<file path="config.mk">
export PLATFORM = ihp-sg13g2
export DESIGN_NAME = cc_unit
export DESIGN_NICKNAME = d
export VERILOG_FILES = /design/src/rtl/cc_unit.sv
export SDC_FILE = /design/constraint.sdc
export NUM_CORES = 1
export LEC_CHECK = 0
export ABC_AREA = 1
export BUFFER_PORTS_ARGS = -buffer_cell sg13g2_buf_2
export CAP_MARGIN = 20
export CELL_PAD_IN_SITES_DETAIL_PLACEMENT = 1
export CELL_PAD_IN_SITES_GLOBAL_PLACEMENT = 1
export CORE_UTILIZATION = 10
export CTS_BUF_LIST = sg13g2_buf_4
export CTS_CLUSTER_SIZE = 7
export DETAILED_ROUTE_END_ITERATION = 8
export GPL_TIMING_DRIVEN = 0
export HOLD_SLACK_MARGIN = 0.03
export PLACE_DENSITY_LB_ADDON = 0.25
export SLEW_MARGIN = 10
export SYNTH_ARGS = -nofsm -noshare
export SYNTH_HDL_FRONTEND = slang
export SYNTH_SLANG_ARGS = --single-unit
</file>
<file path="constraint.sdc">
create_clock -name clk -period 1.2 [get_ports clk]
set_input_delay 0.24 -clock clk [delete_from_list [all_inputs] [get_ports clk]]
set_output_delay 0.24 -clock clk [all_outputs]
set_load 0.01 [all_outputs]
</file>
<file path="src/rtl/cc_unit.sv">
// Y86-64 execute-stage condition codes: derives ZF/SF/OF from the ALU,
// holds them in the CC register and evaluates cnd for jXX/cmovXX in E.
module cc_unit #(
    parameter int N = 64
) (
    input  logic         clk,
    input  logic         rst_n,
    input  logic [3:0]   e_icode,
    input  logic [3:0]   e_ifun,
    input  logic [N-1:0] alu_a,
    input  logic [N-1:0] alu_b,
    input  logic [N-1:0] alu_out,
    input  logic         m_exc,
    input  logic         w_exc,
    input  logic         stall,
    output logic         zf,
    output logic         sf,
    output logic         of,
    output logic         cnd,
    output logic         set_cc
);

    localparam logic [3:0] I_OPQ = 4'd6;

    logic sa, sb, so;
    logic nzf, nsf, nof;

    assign sa = alu_a[N-1];
    assign sb = alu_b[N-1];
    assign so = alu_out[N-1];

    // ifun above 3 is an illegal OPq; decode reports INS, CC must not move
    assign set_cc = (e_icode == I_OPQ) & (e_ifun[3:2] == 2'b00)
                  & ~m_exc & ~w_exc & ~stall;

    always_comb begin
        nzf = (alu_out == '0);
        nsf = so;
        nof = 1'b0;
        case (e_ifun[1:0])
            2'd0:    nof = (sa == sb) & (so != sb);
            2'd1:    nof = (sa != sb) & (so != sb);
            default: nof = 1'b0;
        endcase
    end

    always_ff @(posedge clk or negedge rst_n) begin
        if (!rst_n) begin
            zf <= 1'b1;
            sf <= 1'b0;
            of <= 1'b0;
        end else if (set_cc) begin
            zf <= nzf;
            sf <= nsf;
            of <= nof;
        end
    end

    // Evaluated from registered flags only: the OPq currently in E never bypasses
    always_comb begin
        cnd = 1'b0;
        case (e_ifun)
            4'd0:    cnd = 1'b1;
            4'd1:    cnd = (sf ^ of) | zf;
            4'd2:    cnd = sf ^ of;
            4'd3:    cnd = zf;
            4'd4:    cnd = ~zf;
            4'd5:    cnd = ~(sf ^ of);
            4'd6:    cnd = ~(sf ^ of) & ~zf;
            default: cnd = 1'b0;
        endcase
    end

endmodule
</file>
<file path="ihp-sg13g2_excerpts/config.mk">
# From ihp-sg13g2/config.mk (excerpt)
# A value set with ?= is a default, which the design's own settings replace.
export DONT_USE_CELLS += \
sg13g2_lgcp_1 \
sg13g2_sighold \
sg13g2_slgcp_1 \
sg13g2_dfrbp_2
export MIN_ROUTING_LAYER    ?= Metal2
export MAX_ROUTING_LAYER    ?= Metal5
</file>
<file path="ihp-sg13g2_excerpts/tech.lef">
# From ihp-sg13g2/lef/sg13g2_tech.lef (excerpt)
LAYER Metal1
  TYPE ROUTING ;
  DIRECTION HORIZONTAL ;
  PITCH 0.42 ;
  WIDTH 0.16 ;
END Metal1
LAYER Metal2
  TYPE ROUTING ;
  DIRECTION VERTICAL ;
  PITCH 0.48 ;
  WIDTH 0.20 ;
END Metal2
LAYER Metal3
  TYPE ROUTING ;
  DIRECTION HORIZONTAL ;
  PITCH 0.42 ;
  WIDTH 0.20 ;
END Metal3
LAYER Metal4
  TYPE ROUTING ;
  DIRECTION VERTICAL ;
  PITCH 0.48 ;
  WIDTH 0.20 ;
END Metal4
LAYER Metal5
  TYPE ROUTING ;
  DIRECTION HORIZONTAL ;
  PITCH 0.42 ;
  WIDTH 0.20 ;
END Metal5
# From ihp-sg13g2/lef/sg13g2_stdcell.lef (excerpt)
SITE CoreSite
  CLASS CORE ;
  SIZE 0.48 BY 3.78 ;
END CoreSite
</file>
<file path="ihp-sg13g2_excerpts/setRC.tcl">
# From ihp-sg13g2/setRC.tcl (excerpt)
# kohm/um and pF/um, for estimates until the routed wires are extracted.
set_layer_rc -layer Metal2 -resistance 2.53519E-03 -capacitance 1.69121E-04
set_layer_rc -layer Metal3 -resistance 1.54329E-03 -capacitance 1.82832E-04
set_layer_rc -layer Metal4 -resistance 6.31424E-04 -capacitance 1.66454E-04
set_layer_rc -layer Metal5 -resistance 6.84051E-04 -capacitance 8.57431E-05
set_wire_rc -signal -resistance 2.07259E-03 -capacitance 1.73072E-04
set_wire_rc -clock -resistance 2.48603E-03 -capacitance 1.44812E-04
</file>
<file path="ihp-sg13g2_excerpts/cells.lib">
/* An excerpt, not the whole library; the values are those that the flow read. It holds, for a
   selection of cell families, the type with the most instances after synthesis of run 1. It also
   covers part of the worst setup path after synthesis of run 1. Some of that path's arcs have their
   delay table, in full. The other tables are samples, cut to their first index points. Everything
   else is left out. */
/* ihp-sg13g2/lib/sg13g2_stdcell_typ_1p20V_25C.lib */
library (sg13g2_stdcell_typ_1p20V_25C) {
  delay_model : table_lookup;
  capacitive_load_unit (1,pf);
  leakage_power_unit : "1pW";
  time_unit : "1ns";
  voltage_unit : "1V";
  nom_temperature : 25;
  nom_voltage : 1.2;
  operating_conditions (sg13g2_stdcell_typ_1p20V_25C) {
    process : 1;
    temperature : 25;
    voltage : 1.2;
  }
  power_lut_template (POWER_7x7ds1) {
    variable_1 : input_transition_time;
    variable_2 : total_output_net_capacitance;
  }
  lu_table_template (TIMING_DELAY_7x7ds1) {
    variable_1 : input_net_transition;
    variable_2 : total_output_net_capacitance;
  }
  cell (sg13g2_inv_1) {
    area : 5.4432;
    cell_leakage_power : 63.0032;
    pin (Y) {
      direction : "output";
      function : "!(A)";
      max_capacitance : 0.3;
    }
    pin (A) {
      direction : "input";
      capacitance : 0.00286745;
      rise_capacitance : 0.0029192;
      fall_capacitance : 0.00281571;
    }
  }
  cell (sg13g2_nand2_1) {
    area : 7.2576;
    cell_leakage_power : 81.2456;
    pin (Y) {
      direction : "output";
      function : "!(A*B)";
      max_capacitance : 0.3;
      internal_power () {
        related_pin : "B";
        rise_power (POWER_7x7ds1) {
          index_1 ("0.0186, 0.0966, 0.174");
          index_2 ("0.001, 0.0234, 0.039");
          values ( \
            "0.00191815, 0.00206323, 0.00203896", \
            "0.00176814, 0.00192937, 0.00193448", \
            "0.00188254, 0.00186873, 0.00190522" \
          );
        }
      }
    }
    pin (A) {
      direction : "input";
      capacitance : 0.00288593;
      rise_capacitance : 0.00292764;
      fall_capacitance : 0.00284422;
    }
    pin (B) {
      direction : "input";
      capacitance : 0.00297812;
      rise_capacitance : 0.00309603;
      fall_capacitance : 0.0028602;
    }
  }
  cell (sg13g2_nand3_1) {
    area : 9.072;
    pin (Y) {
      direction : "output";
      function : "!(A*B*C)";
      max_capacitance : 0.3;
      timing () {
        related_pin : "A";
        timing_sense : negative_unate;
        timing_type : combinational;
        cell_fall (TIMING_DELAY_7x7ds1) {
          index_1 ("0.0186, 0.0966, 0.174, 0.3294, 0.6408, 1.263, 2.5074");
          index_2 ("0.001, 0.0234, 0.039, 0.0648, 0.108, 0.18, 0.3");
          values ( \
            "0.0439296, 0.180243, 0.273306, 0.426913, 0.684112, 1.11264, 1.82685", \
            "0.0694206, 0.217081, 0.310674, 0.464647, 0.722055, 1.15111, 1.86538", \
            "0.0856332, 0.252329, 0.347774, 0.502035, 0.759518, 1.18809, 1.90242", \
            "0.108146, 0.311207, 0.416124, 0.575859, 0.834069, 1.2623, 1.97746", \
            "0.140848, 0.401689, 0.527262, 0.708536, 0.98259, 1.41476, 2.12781", \
            "0.187646, 0.531913, 0.692326, 0.915855, 1.23504, 1.70455, 2.43509", \
            "0.254861, 0.712685, 0.926169, 1.21319, 1.61689, 2.17871, 2.99382" \
          );
        }
      }
    }
    pin (A) {
      direction : "input";
      capacitance : 0.00287977;
      rise_capacitance : 0.00291574;
      fall_capacitance : 0.0028438;
    }
    pin (B) {
      direction : "input";
      capacitance : 0.00300949;
      rise_capacitance : 0.00311491;
      fall_capacitance : 0.00290407;
    }
    pin (C) {
      direction : "input";
      capacitance : 0.00297917;
      rise_capacitance : 0.00310025;
      fall_capacitance : 0.00285809;
    }
  }
  cell (sg13g2_nor2_1) {
    area : 7.2576;
    cell_leakage_power : 82.9235;
    pin (Y) {
      direction : "output";
      function : "!(A+B)";
      max_capacitance : 0.3;
      timing () {
        related_pin : "B";
        timing_sense : negative_unate;
        timing_type : combinational;
        cell_rise (TIMING_DELAY_7x7ds1) {
          index_1 ("0.0186, 0.0966, 0.174, 0.3294, 0.6408, 1.263, 2.5074");
          index_2 ("0.001, 0.0234, 0.039, 0.0648, 0.108, 0.18, 0.3");
          values ( \
            "0.0354437, 0.167884, 0.257977, 0.406183, 0.654438, 1.06774, 1.75696", \
            "0.0583183, 0.203188, 0.293381, 0.442158, 0.690831, 1.10461, 1.79402", \
            "0.0706742, 0.236449, 0.327929, 0.476635, 0.725244, 1.14, 1.82824", \
            "0.0875366, 0.294866, 0.395804, 0.54924, 0.798443, 1.21217, 1.90141", \
            "0.110238, 0.382659, 0.507416, 0.682432, 0.944948, 1.36212, 2.05097", \
            "0.139966, 0.503209, 0.664244, 0.885028, 1.19355, 1.64636, 2.34522", \
            "0.178398, 0.659607, 0.878351, 1.16965, 1.5666, 2.11326, 2.89652" \
          );
        }
      }
      internal_power () {
        related_pin : "B";
        rise_power (POWER_7x7ds1) {
          index_1 ("0.0186, 0.0966, 0.174");
          index_2 ("0.001, 0.0234");
          values ( \
            "0.00214703, 0.00254861", \
            "0.00206685, 0.00230515", \
            "0.00221496, 0.00228389" \
          );
        }
      }
    }
    pin (A) {
      direction : "input";
      capacitance : 0.00304068;
      rise_capacitance : 0.00301218;
      fall_capacitance : 0.00306918;
    }
    pin (B) {
      direction : "input";
      capacitance : 0.00291906;
      rise_capacitance : 0.00299277;
      fall_capacitance : 0.00284534;
    }
  }
}
</file>
# Use of the excerpt's cells after synthesis of run 1
# synth_cells_by_type
cell_type,n,total_area_um2
nor2_1,43,312.1
nand2_1,20,145.2
inv_1,6,32.7
nand3_1,3,27.2
other types (13),26,381.0
total,98,898.1

# Worst setup path after synthesis of run 1, arc by arc
# Ideal clock, no wire load.
# synth_path_start
path_type,in2reg
port_arrival_ns,0.2400
# synth_path_arcs
cell_type,arc,edges,input_transition_ns,load_cap_pF,arc_delay_ns,t_out_ns
nand2b_1,A_N -> Y,fall -> fall,0.0000,0.0028,0.0629,0.3029
nor2_1,B -> Y,fall -> rise,0.0321,0.0029,0.0509,0.3538
nand3_1,A -> Y,rise -> fall,0.0454,0.0165,0.1496,0.5033
inv_2,A -> Y,fall -> rise,0.1583,0.0187,0.0836,0.5869
nand2_2,A -> Y,rise -> fall,0.0682,0.0033,0.0467,0.6336
o21ai_1,A1 -> Y,fall -> rise,0.0321,0.0014,0.0746,0.7083
# synth_capture
arrival_time_ns,0.7083
required_ns,1.0728
path_slack_ns,0.3645

==> results of run 1 <==
-- layer usage --
metal | up-vias | track usage (%) | part of all wire, %
Metal1 | 479 | - | -
Metal5 | - | 0 | 0
Metal3 | 0 | 6.74 | 53
Metal2 | 348 | 6.99 | 47
Metal4 | 0 | 0 | 0
-- cell usage in the layout (no fill, tap or decap) --
cell type and count:
nand2_1 20, dfrbpq_1 3, nand2_2 1, and2_1 4
nand3_1 3, xor2_1 1, nor2_1 43, buf_2 83
nor3_1 2, xnor2_1 1, o21ai_1 4, nor3_2 1
nor2b_1 1, buf_4 3, a21oi_1 4, inv_2 2
inv_1 7, mux2_1 1, nand2b_1 1
-- logic make-up (layout without fill, tap and decap cells) --
group | count (synthesis) | count (layout) | share of synthesized area (%)
multiplexers | 1 | 1 | 2.02
AO/OA/AOI/OAI | 8 | 8 | 8.08
AND/OR/NAND/NOR | 76 | 76 | 65.1
flip-flops | 3 | 3 | 16.4
XOR/XNOR | 2 | 2 | 3.23
buffers and inverters | 8 | 95 | 5.25
-- worst paths after layout --
check	startpoint	slack, ps	end	cells after the start
max	e_icode[0]	110	set_cc	7
min	rst_n	270	of	1
max reg2reg	of	770	of	2
min reg2reg	of	320	of	2
max in group asynchronous	rst_n	910	zf	1
min in group clk	of	320	of	2
-- sequential cells by signal, indices dropped and copies added (netlist names) --
signal  count
zf          1
sf          1
of          1
-- stage by stage --
stage / worst slack [ps] / cell area (sq um)
final: 113 / 1700
after global routing: 13.7 / 1700
after CTS: 77.3 / 1700
after detailed placement: 81.0 / 1650
after global placement: 83.1 / 1650
after floorplan: 365 / 898
-- layout make-up --
cell class / instances / area [sq um]
sequential: 3 / 147
timing repair buffer: 83 / 753
inverter: 8 / 47.2
clock inverter: 1 / 5.44
clock buffer: 3 / 43.5
fill: 729 / 6830
multi-input combinational: 87 / 704
-- power by group --
group	switching, mW	internal [mW]
clock	0.0335	0.0931
combinational	0.0488	0.0866
sequential	0.00250	0.142
==> results.cfg, run 1 <==
[synth]
synth_top_cell_by_area = nor2_1
synth.most_common_cell = nor2_1
ys_seq_area_share_pct = 16.4
synth_common_cells = nor2_1, nand2_1, inv_1
syn-num-nets = 303
synth.distinct_cells = 17
synth_seq_cells = 3
synth_area_leaders = nor2_1, dfrbpq_1, nand2_1
synth_cells = 98
yosys_most_used_dff = dfrbpq_1
synth_warnings = 1
syn_area_sq_um = 898
yosysTopAreaCellShare_pct = 34.7
synth_area_per_cell_sq_um = 9.16

[timing]
relSlewSlack_pct = 90.9
finalSetupTns_ps = 0
period_share_pct = 90.6
timing.fmax_mhz = 920
setup_violations = 0
drv_fanout = 0
slew_violations = 0
hold_slack_ps = 271
worstMarginPinSlew_ps = 229
final.min_clock_period_ps = 1090
clock_skew_ps = 0
rsz0062_at_grt = no
final_hold_viol_count = 0

[cells_and_area]
utilization_pct = 19.9
diodes = 0
nNetsFinal = 391
area_delta_synth_final_pct = 89.3
drive_above_1_share_pct = 48.6
final_cells = 185

[route]
vias = 827
via_per_inst = 4.47
finalWirelength_microns = 4210
dr_wl_metal4_microns = 0
drt-initial-drc-count = 22
wl_metal2_microns = 1980
wire_per_inst_microns = 22.7
dr.pass1.iters = 4
route.antenna.remaining_nets = 0
metal3_length_microns = 2230
drc = 0

[critical_path]
cp_slowest_cell = nand3_1
path_buf_inv = 4
critPathKind = primary input to output port
critPathLaunchType = primary input
cp.arrival_ps = 850
endpoint_kind = output port
critPathMaxFanout = 4
slowest_delay_ps = 210
required_ps = 960
path_cells = buf_2 -> inv_2 -> nand2b_1 -> nor2_1 -> nand3_1 -> inv_2 -> buf_2
crit_family = simple AND/OR/NAND/NOR gates

[floorplan]
coreArea_sq_um = 8530
num_io_pins = 210
dieArea_sq_um = 16800
start_util_pct = 10.5
die_x_microns = 130
fp.dieH_microns = 130
row_count = 24
tap_cells = 0

[power_and_ir_drop]
p_total_uw = 407
vdd_drop_max_uv = 356
power.leakage_nw = 409
pwr_density_cell_nw_per_um2 = 239

[cts]
cts_buffers = 3
clkTransAtPathRegs_ps = 30
root_buffer = buf_4
postCtsSetupBuffers = 0
cts_hold_buf = 0
clk_path_buf_depth = 2
cts_tree = built
cts_sinks = 3
h-tree-depth = 1
cts_resized = 0
clock_latency_ps = 150

[place]
place_hpwl_microns = 3980
portBuffers = 83
gp_congestion = 0.572
dp_cells = 181

[worst_hold_path]
min_path_type = primary input to async pin

[global_route]
track_usage_pct = 3.44
antenna_found_initial = 0
grt_pass1_vias = 962
grt_pass1_wl_microns = 6260
grt_max_degree = 6
grt-ovfl-total = 0

[run]
max_cap_violations = 0

[run_status]
status = finished clean
Power figures use the tool's default switching activity.
==> inputs of run 2 (changes only) <==
--- a/config.mk
+++ b/config.mk
@@ -10,6 +10,7 @@
 export CAP_MARGIN = 20
 export CELL_PAD_IN_SITES_DETAIL_PLACEMENT = 1
 export CELL_PAD_IN_SITES_GLOBAL_PLACEMENT = 1
+export CORE_MARGIN = 20
 export CORE_UTILIZATION = 10
 export CTS_BUF_LIST = sg13g2_buf_4
 export CTS_CLUSTER_SIZE = 7
==> run 2 against run 1 <==
  * Core utilization up 0.24 points
  * Worst setup slack better by 50 ps
  * Die area up 7.9%
  * Clock-buffer cell count unchanged
  * Via count down 2.3%
  * Design area up 1.7%
==> results.cfg, run 2 (synthesis gave the netlist of run 1 again) <==
[run_status]
status = finished clean

[cts]
clkTransAtPathRegs_ps = 30
root_buffer = buf_4
cts_hold_buf = 0
cts_tree = built
cts_sinks = 3
clk_path_buf_depth = 2
clock_latency_ps = 150
h-tree-depth = 1
cts_buffers = 3
cts_resized = 0

[route]
wire_per_inst_microns = 23.5
drt-initial-drc-count = 15
finalWirelength_microns = 4410
dr.pass1.iters = 3
drc = 0
route.antenna.remaining_nets = 0
vias = 808
via_per_inst = 4.30

[timing]
finalSetupTns_ps = 0
relSlewSlack_pct = 95.8
drv_fanout = 0
worstMarginPinSlew_ps = 105
rsz0062_at_grt = no
final.min_clock_period_ps = 1040
timing.fmax_mhz = 964
period_share_pct = 86.4
slew_violations = 0
final_hold_viol_count = 0
clock_skew_ps = 0
setup_violations = 0

[power_and_ir_drop]
pwr_density_cell_nw_per_um2 = 234
power.leakage_nw = 412
vdd_drop_max_uv = 487

[critical_path]
endpoint_kind = output port
reg2reg_slack_ps = 760
cp.arrival_ps = 800
critPathKind = register to output port
timing.rr.start = of
critPathLaunchType = register
required_ps = 960
worstSetupStartpoint = sf
critPathMaxFanout = 3

[cells_and_area]
final_common_cell = buf_2
reg_top3 = of: 1 flops, sf: 1 flops, zf: 1 flops
area_delta_synth_final_pct = 92.5
nNetsFinal = 394
utilization_pct = 20.2
mostFrequentLayoutCells = buf_2, nor2_1, nand2_1
diodes = 0
drive_above_1_share_pct = 48.4

[run]
max_cap_violations = 0

[global_route]
grt-ovfl-total = 0
grt_pass1_vias = 904
grt_pass1_wl_microns = 6160
track_usage_pct = 3.20
antenna_found_initial = 0
grt_max_degree = 6

[floorplan]
tap_cells = 0
fp.dieH_microns = 135
start_util_pct = 10.5
row_count = 24
coreArea_sq_um = 8580
dieArea_sq_um = 18200
die_x_microns = 135
num_io_pins = 210

[place]
portBuffers = 83
place_hpwl_microns = 4150
gp_congestion = 0.583

[worst_hold_path]
min_path_type = primary input to async pin
[run 2: changes by cell type in the layout (fill, tap and decap cells not counted)]
cell and delta:
buf_1 +2, buf_4 +1
[run 2: area by class of cell]
class	count	area (sq um)
clock inverter	1	5.44
sequential	3	147
fill	723	6850
timing repair buffer	86	782
multi-input combinational	87	704
clock buffer	3	43.5
inverter	8	47.2
[run 2: routing by layer]
layer	routed length, microns	up-vias	global-route usage, %	share of wire [%]
Metal4	3	0	0	0.068
Metal2	2300	322	7.25	52
Metal1	-	484	-	-
Metal3	2110	2	5.71	48
Metal5	0	-	0	0
[run 2: through the flow]
| step | hold slack (ps) | power [mW] | std cells | instance area (sq um) | setup slack, ps |
|---|---|---|---|---|---|
| floorplan | 293 | 0.183 | 98 | 898 | 365 |
| global route | 272 | 0.429 | 188 | 1730 | 81.5 |
| global placement | 324 | 0.280 | 181 | 1650 | 72.7 |
| detailed placement | 324 | 0.283 | 181 | 1650 | 54.5 |
| finish | 272 | 0.405 | 188 | 1730 | 163 |
| CTS | 272 | 0.409 | 185 | 1700 | 54.5 |
[run 2: power by group]
part           internal (mW)  switching, mW  total, mW
Combinational         0.0867         0.0486      0.135
Sequential             0.142        0.00249      0.145
Clock                 0.0930         0.0313      0.125
Total                  0.322         0.0824      0.405
[run 2: worst max-delay path, stage by stage (launching register included)]
cell and delay [ps]:
dfrbpq_1 210, xor2_1 120, inv_1 50, o21ai_1 90, nand2_1 60, nand2_1 40, buf_2 80
[run 2: path summary, 6_finish.rpt]
path | end | cells past startpoint
setup / recovery | cnd | 6
hold / removal | sf | 1
setup reg to reg | of | 2
hold reg to reg | of | 2
max in group asynchronous | of | 1
min in group clk | sf | 2
[run 2: what timing repair did]
| item | CTS | global route |
|---|---|---|
| endpoints found under the hold margin | 0 | 0 |
| endpoints found under the setup margin | 0 | 1 |
| setup buffers | 0 | 3 |
==> inputs of run 3 (changes only) <==
==> constraint.sdc (replaced) <==
create_clock -name clk -period 1.3 [get_ports clk]
set_input_delay 0.26 -clock clk [delete_from_list [all_inputs] [get_ports clk]]
set_output_delay 0.26 -clock clk [all_outputs]
set_load 0.01 [all_outputs]
==> run 3 against run 2 <==
  * First-iteration DRC count rose by 13%
  * Global-route usage unchanged
  * Via count is 0.99% lower
  * Combinational power decreased by 7%
  * Routed wire length decreased by 0.63%
  * Final cell count decreased by 1.6%
  * Worst hold slack improved by 20 ps
  * Worst setup slack about the same
  * Flip-flop and latch count unchanged
  * Highest routed layer unchanged
  * Sequential power fell by 8%
  * Non-clock buffer count down 3
==> results.cfg, run 3 (synthesis gave the netlist of run 1 again) <==
[power_and_ir_drop]
pwr-share-comb_pct = 33.4
seq_power_share_pct = 35.7
power.switching_uw = 76.2
power.leakage_nw = 414
clkPwrFrac_pct = 30.9
intPower_uw = 297
p_total_uw = 374
pwr_density_cell_nw_per_um2 = 220
switching_share_pct = 20.4
vdd_drop_max_uv = 477

[route]
finalWirelength_microns = 4390
dr.pass1.iters = 4
drc = 0
drt-initial-drc-count = 17
vias = 800
via_per_inst = 4.32
wire_per_inst_microns = 23.7
route.antenna.remaining_nets = 0

[cells_and_area]
fin_area_sq_um = 1700
mostFrequentLayoutCells = buf_2, nor2_1, nand2_1
reg_top3 = of: 1 flops, sf: 1 flops, zf: 1 flops
nNetsFinal = 391
final_cells = 185
final_common_cell = buf_2
drive_above_1_share_pct = 48.6
area_delta_synth_final_pct = 89.3
utilization_pct = 19.8
diodes = 0

[cts]
cts_tree = built
cts_hold_buf = 0
clk_path_buf_depth = 2
cts_buffers = 3
cts_sinks = 3
root_buffer = buf_4
clock_latency_ps = 150
postCtsSetupBuffers = 0
h-tree-depth = 1
clkTransAtPathRegs_ps = 30
cts_resized = 0

[critical_path]
r2r_end = of
required_ps = 1040
cp-endpoint = set_cc
critPathKind = primary input to output port
timing.rr.start = of
slowest_delay_ps = 220
reg2regPathDepth = 2
cp.arrival_ps = 880
endpoint_kind = output port
worstSetupStartpoint = e_icode[0]
path_cells = buf_2 -> inv_2 -> nand2b_1 -> nor2_1 -> nand3_1 -> inv_2 -> buf_2
critPathLaunchType = primary input
cp_slowest_cell = nand3_1
critPathMaxFanout = 4
reg2reg_slack_ps = 860

[floorplan]
start_util_pct = 10.5
die_x_microns = 135
tap_cells = 0
fp.dieH_microns = 135
dieArea_sq_um = 18200
coreArea_sq_um = 8580
row_count = 24
num_io_pins = 210

[timing]
timing.fmax_mhz = 879
setup_violations = 0
relSlewSlack_pct = 90.4
rsz0062_at_grt = no
slew_violations = 0
worstMarginPinSlew_ps = 242
period_share_pct = 87.5
final.min_clock_period_ps = 1140
clock_skew_ps = 0
finalSetupTns_ps = 0
final_hold_viol_count = 0
drv_fanout = 0

[global_route]
grt-ovfl-total = 0
grt_pass1_vias = 904
grt_max_degree = 6
grt_pass1_wl_microns = 6160
antenna_found_initial = 0
track_usage_pct = 3.20

[place]
dp_cells = 181
portBuffers = 83
place_area_sq_um = 1650
place_hpwl_microns = 4150
gp_congestion = 0.583

[worst_hold_path]
min_path_type = primary input to async pin

[run_status]
status = finished clean

[run]
max_cap_violations = 0
-- run 3: stage by stage --
step	setup WS [ps]	hold WS, ps
floorplan	433	293
global placement	133	324
detailed placement	114	324
CTS	114	292
global route	20.7	292
finish	163	292
-- run 3: worst min-delay path by stage --
stage	from	end	slack, ps	depth (start not counted)
floorplan	zf	zf	290	2
global placement	of	of	320	2
detailed placement	zf	zf	320	2
CTS	rst_n	sf	290	1
global route	rst_n	sf	290	1
finish	rst_n	sf	290	1
-- run 3: cell type report --
cell class | instances | area, sq um
clock inverter | 1 | 5.44
fill | 720 | 6880
timing repair buffer | 83 | 753
multi-input combinational | 87 | 704
inverter | 8 | 47.2
sequential | 3 | 147
clock buffer | 3 | 43.5
-- run 3: layer usage --
| layer | track usage [%] | wire length [microns] | vias to the layer above |
|---|---|---|---|
| Metal2 | 7.25 | 2260 | 320 |
| Metal3 | 5.71 | 2120 | 2 |
| Metal1 | - | - | 478 |
| Metal5 | 0 | 0 | - |
| Metal4 | 0 | 3 | 0 |
-- run 3: power groups by stage --
stage | Combinational [mW] | Sequential, mW | Clock, mW
floorplan | 0.0344 | 0.135 | 0
global placement | 0.124 | 0.135 | 0
detailed placement | 0.126 | 0.135 | 0
CTS | 0.127 | 0.134 | 0.117
global route | 0.137 | 0.134 | 0.125
finish | 0.125 | 0.133 | 0.115
-- run 3: critical path, delay by kind of cell --
kind / cells / cell delay [ps]
buf+inv: 4 / 280
simple gates: 3 / 330
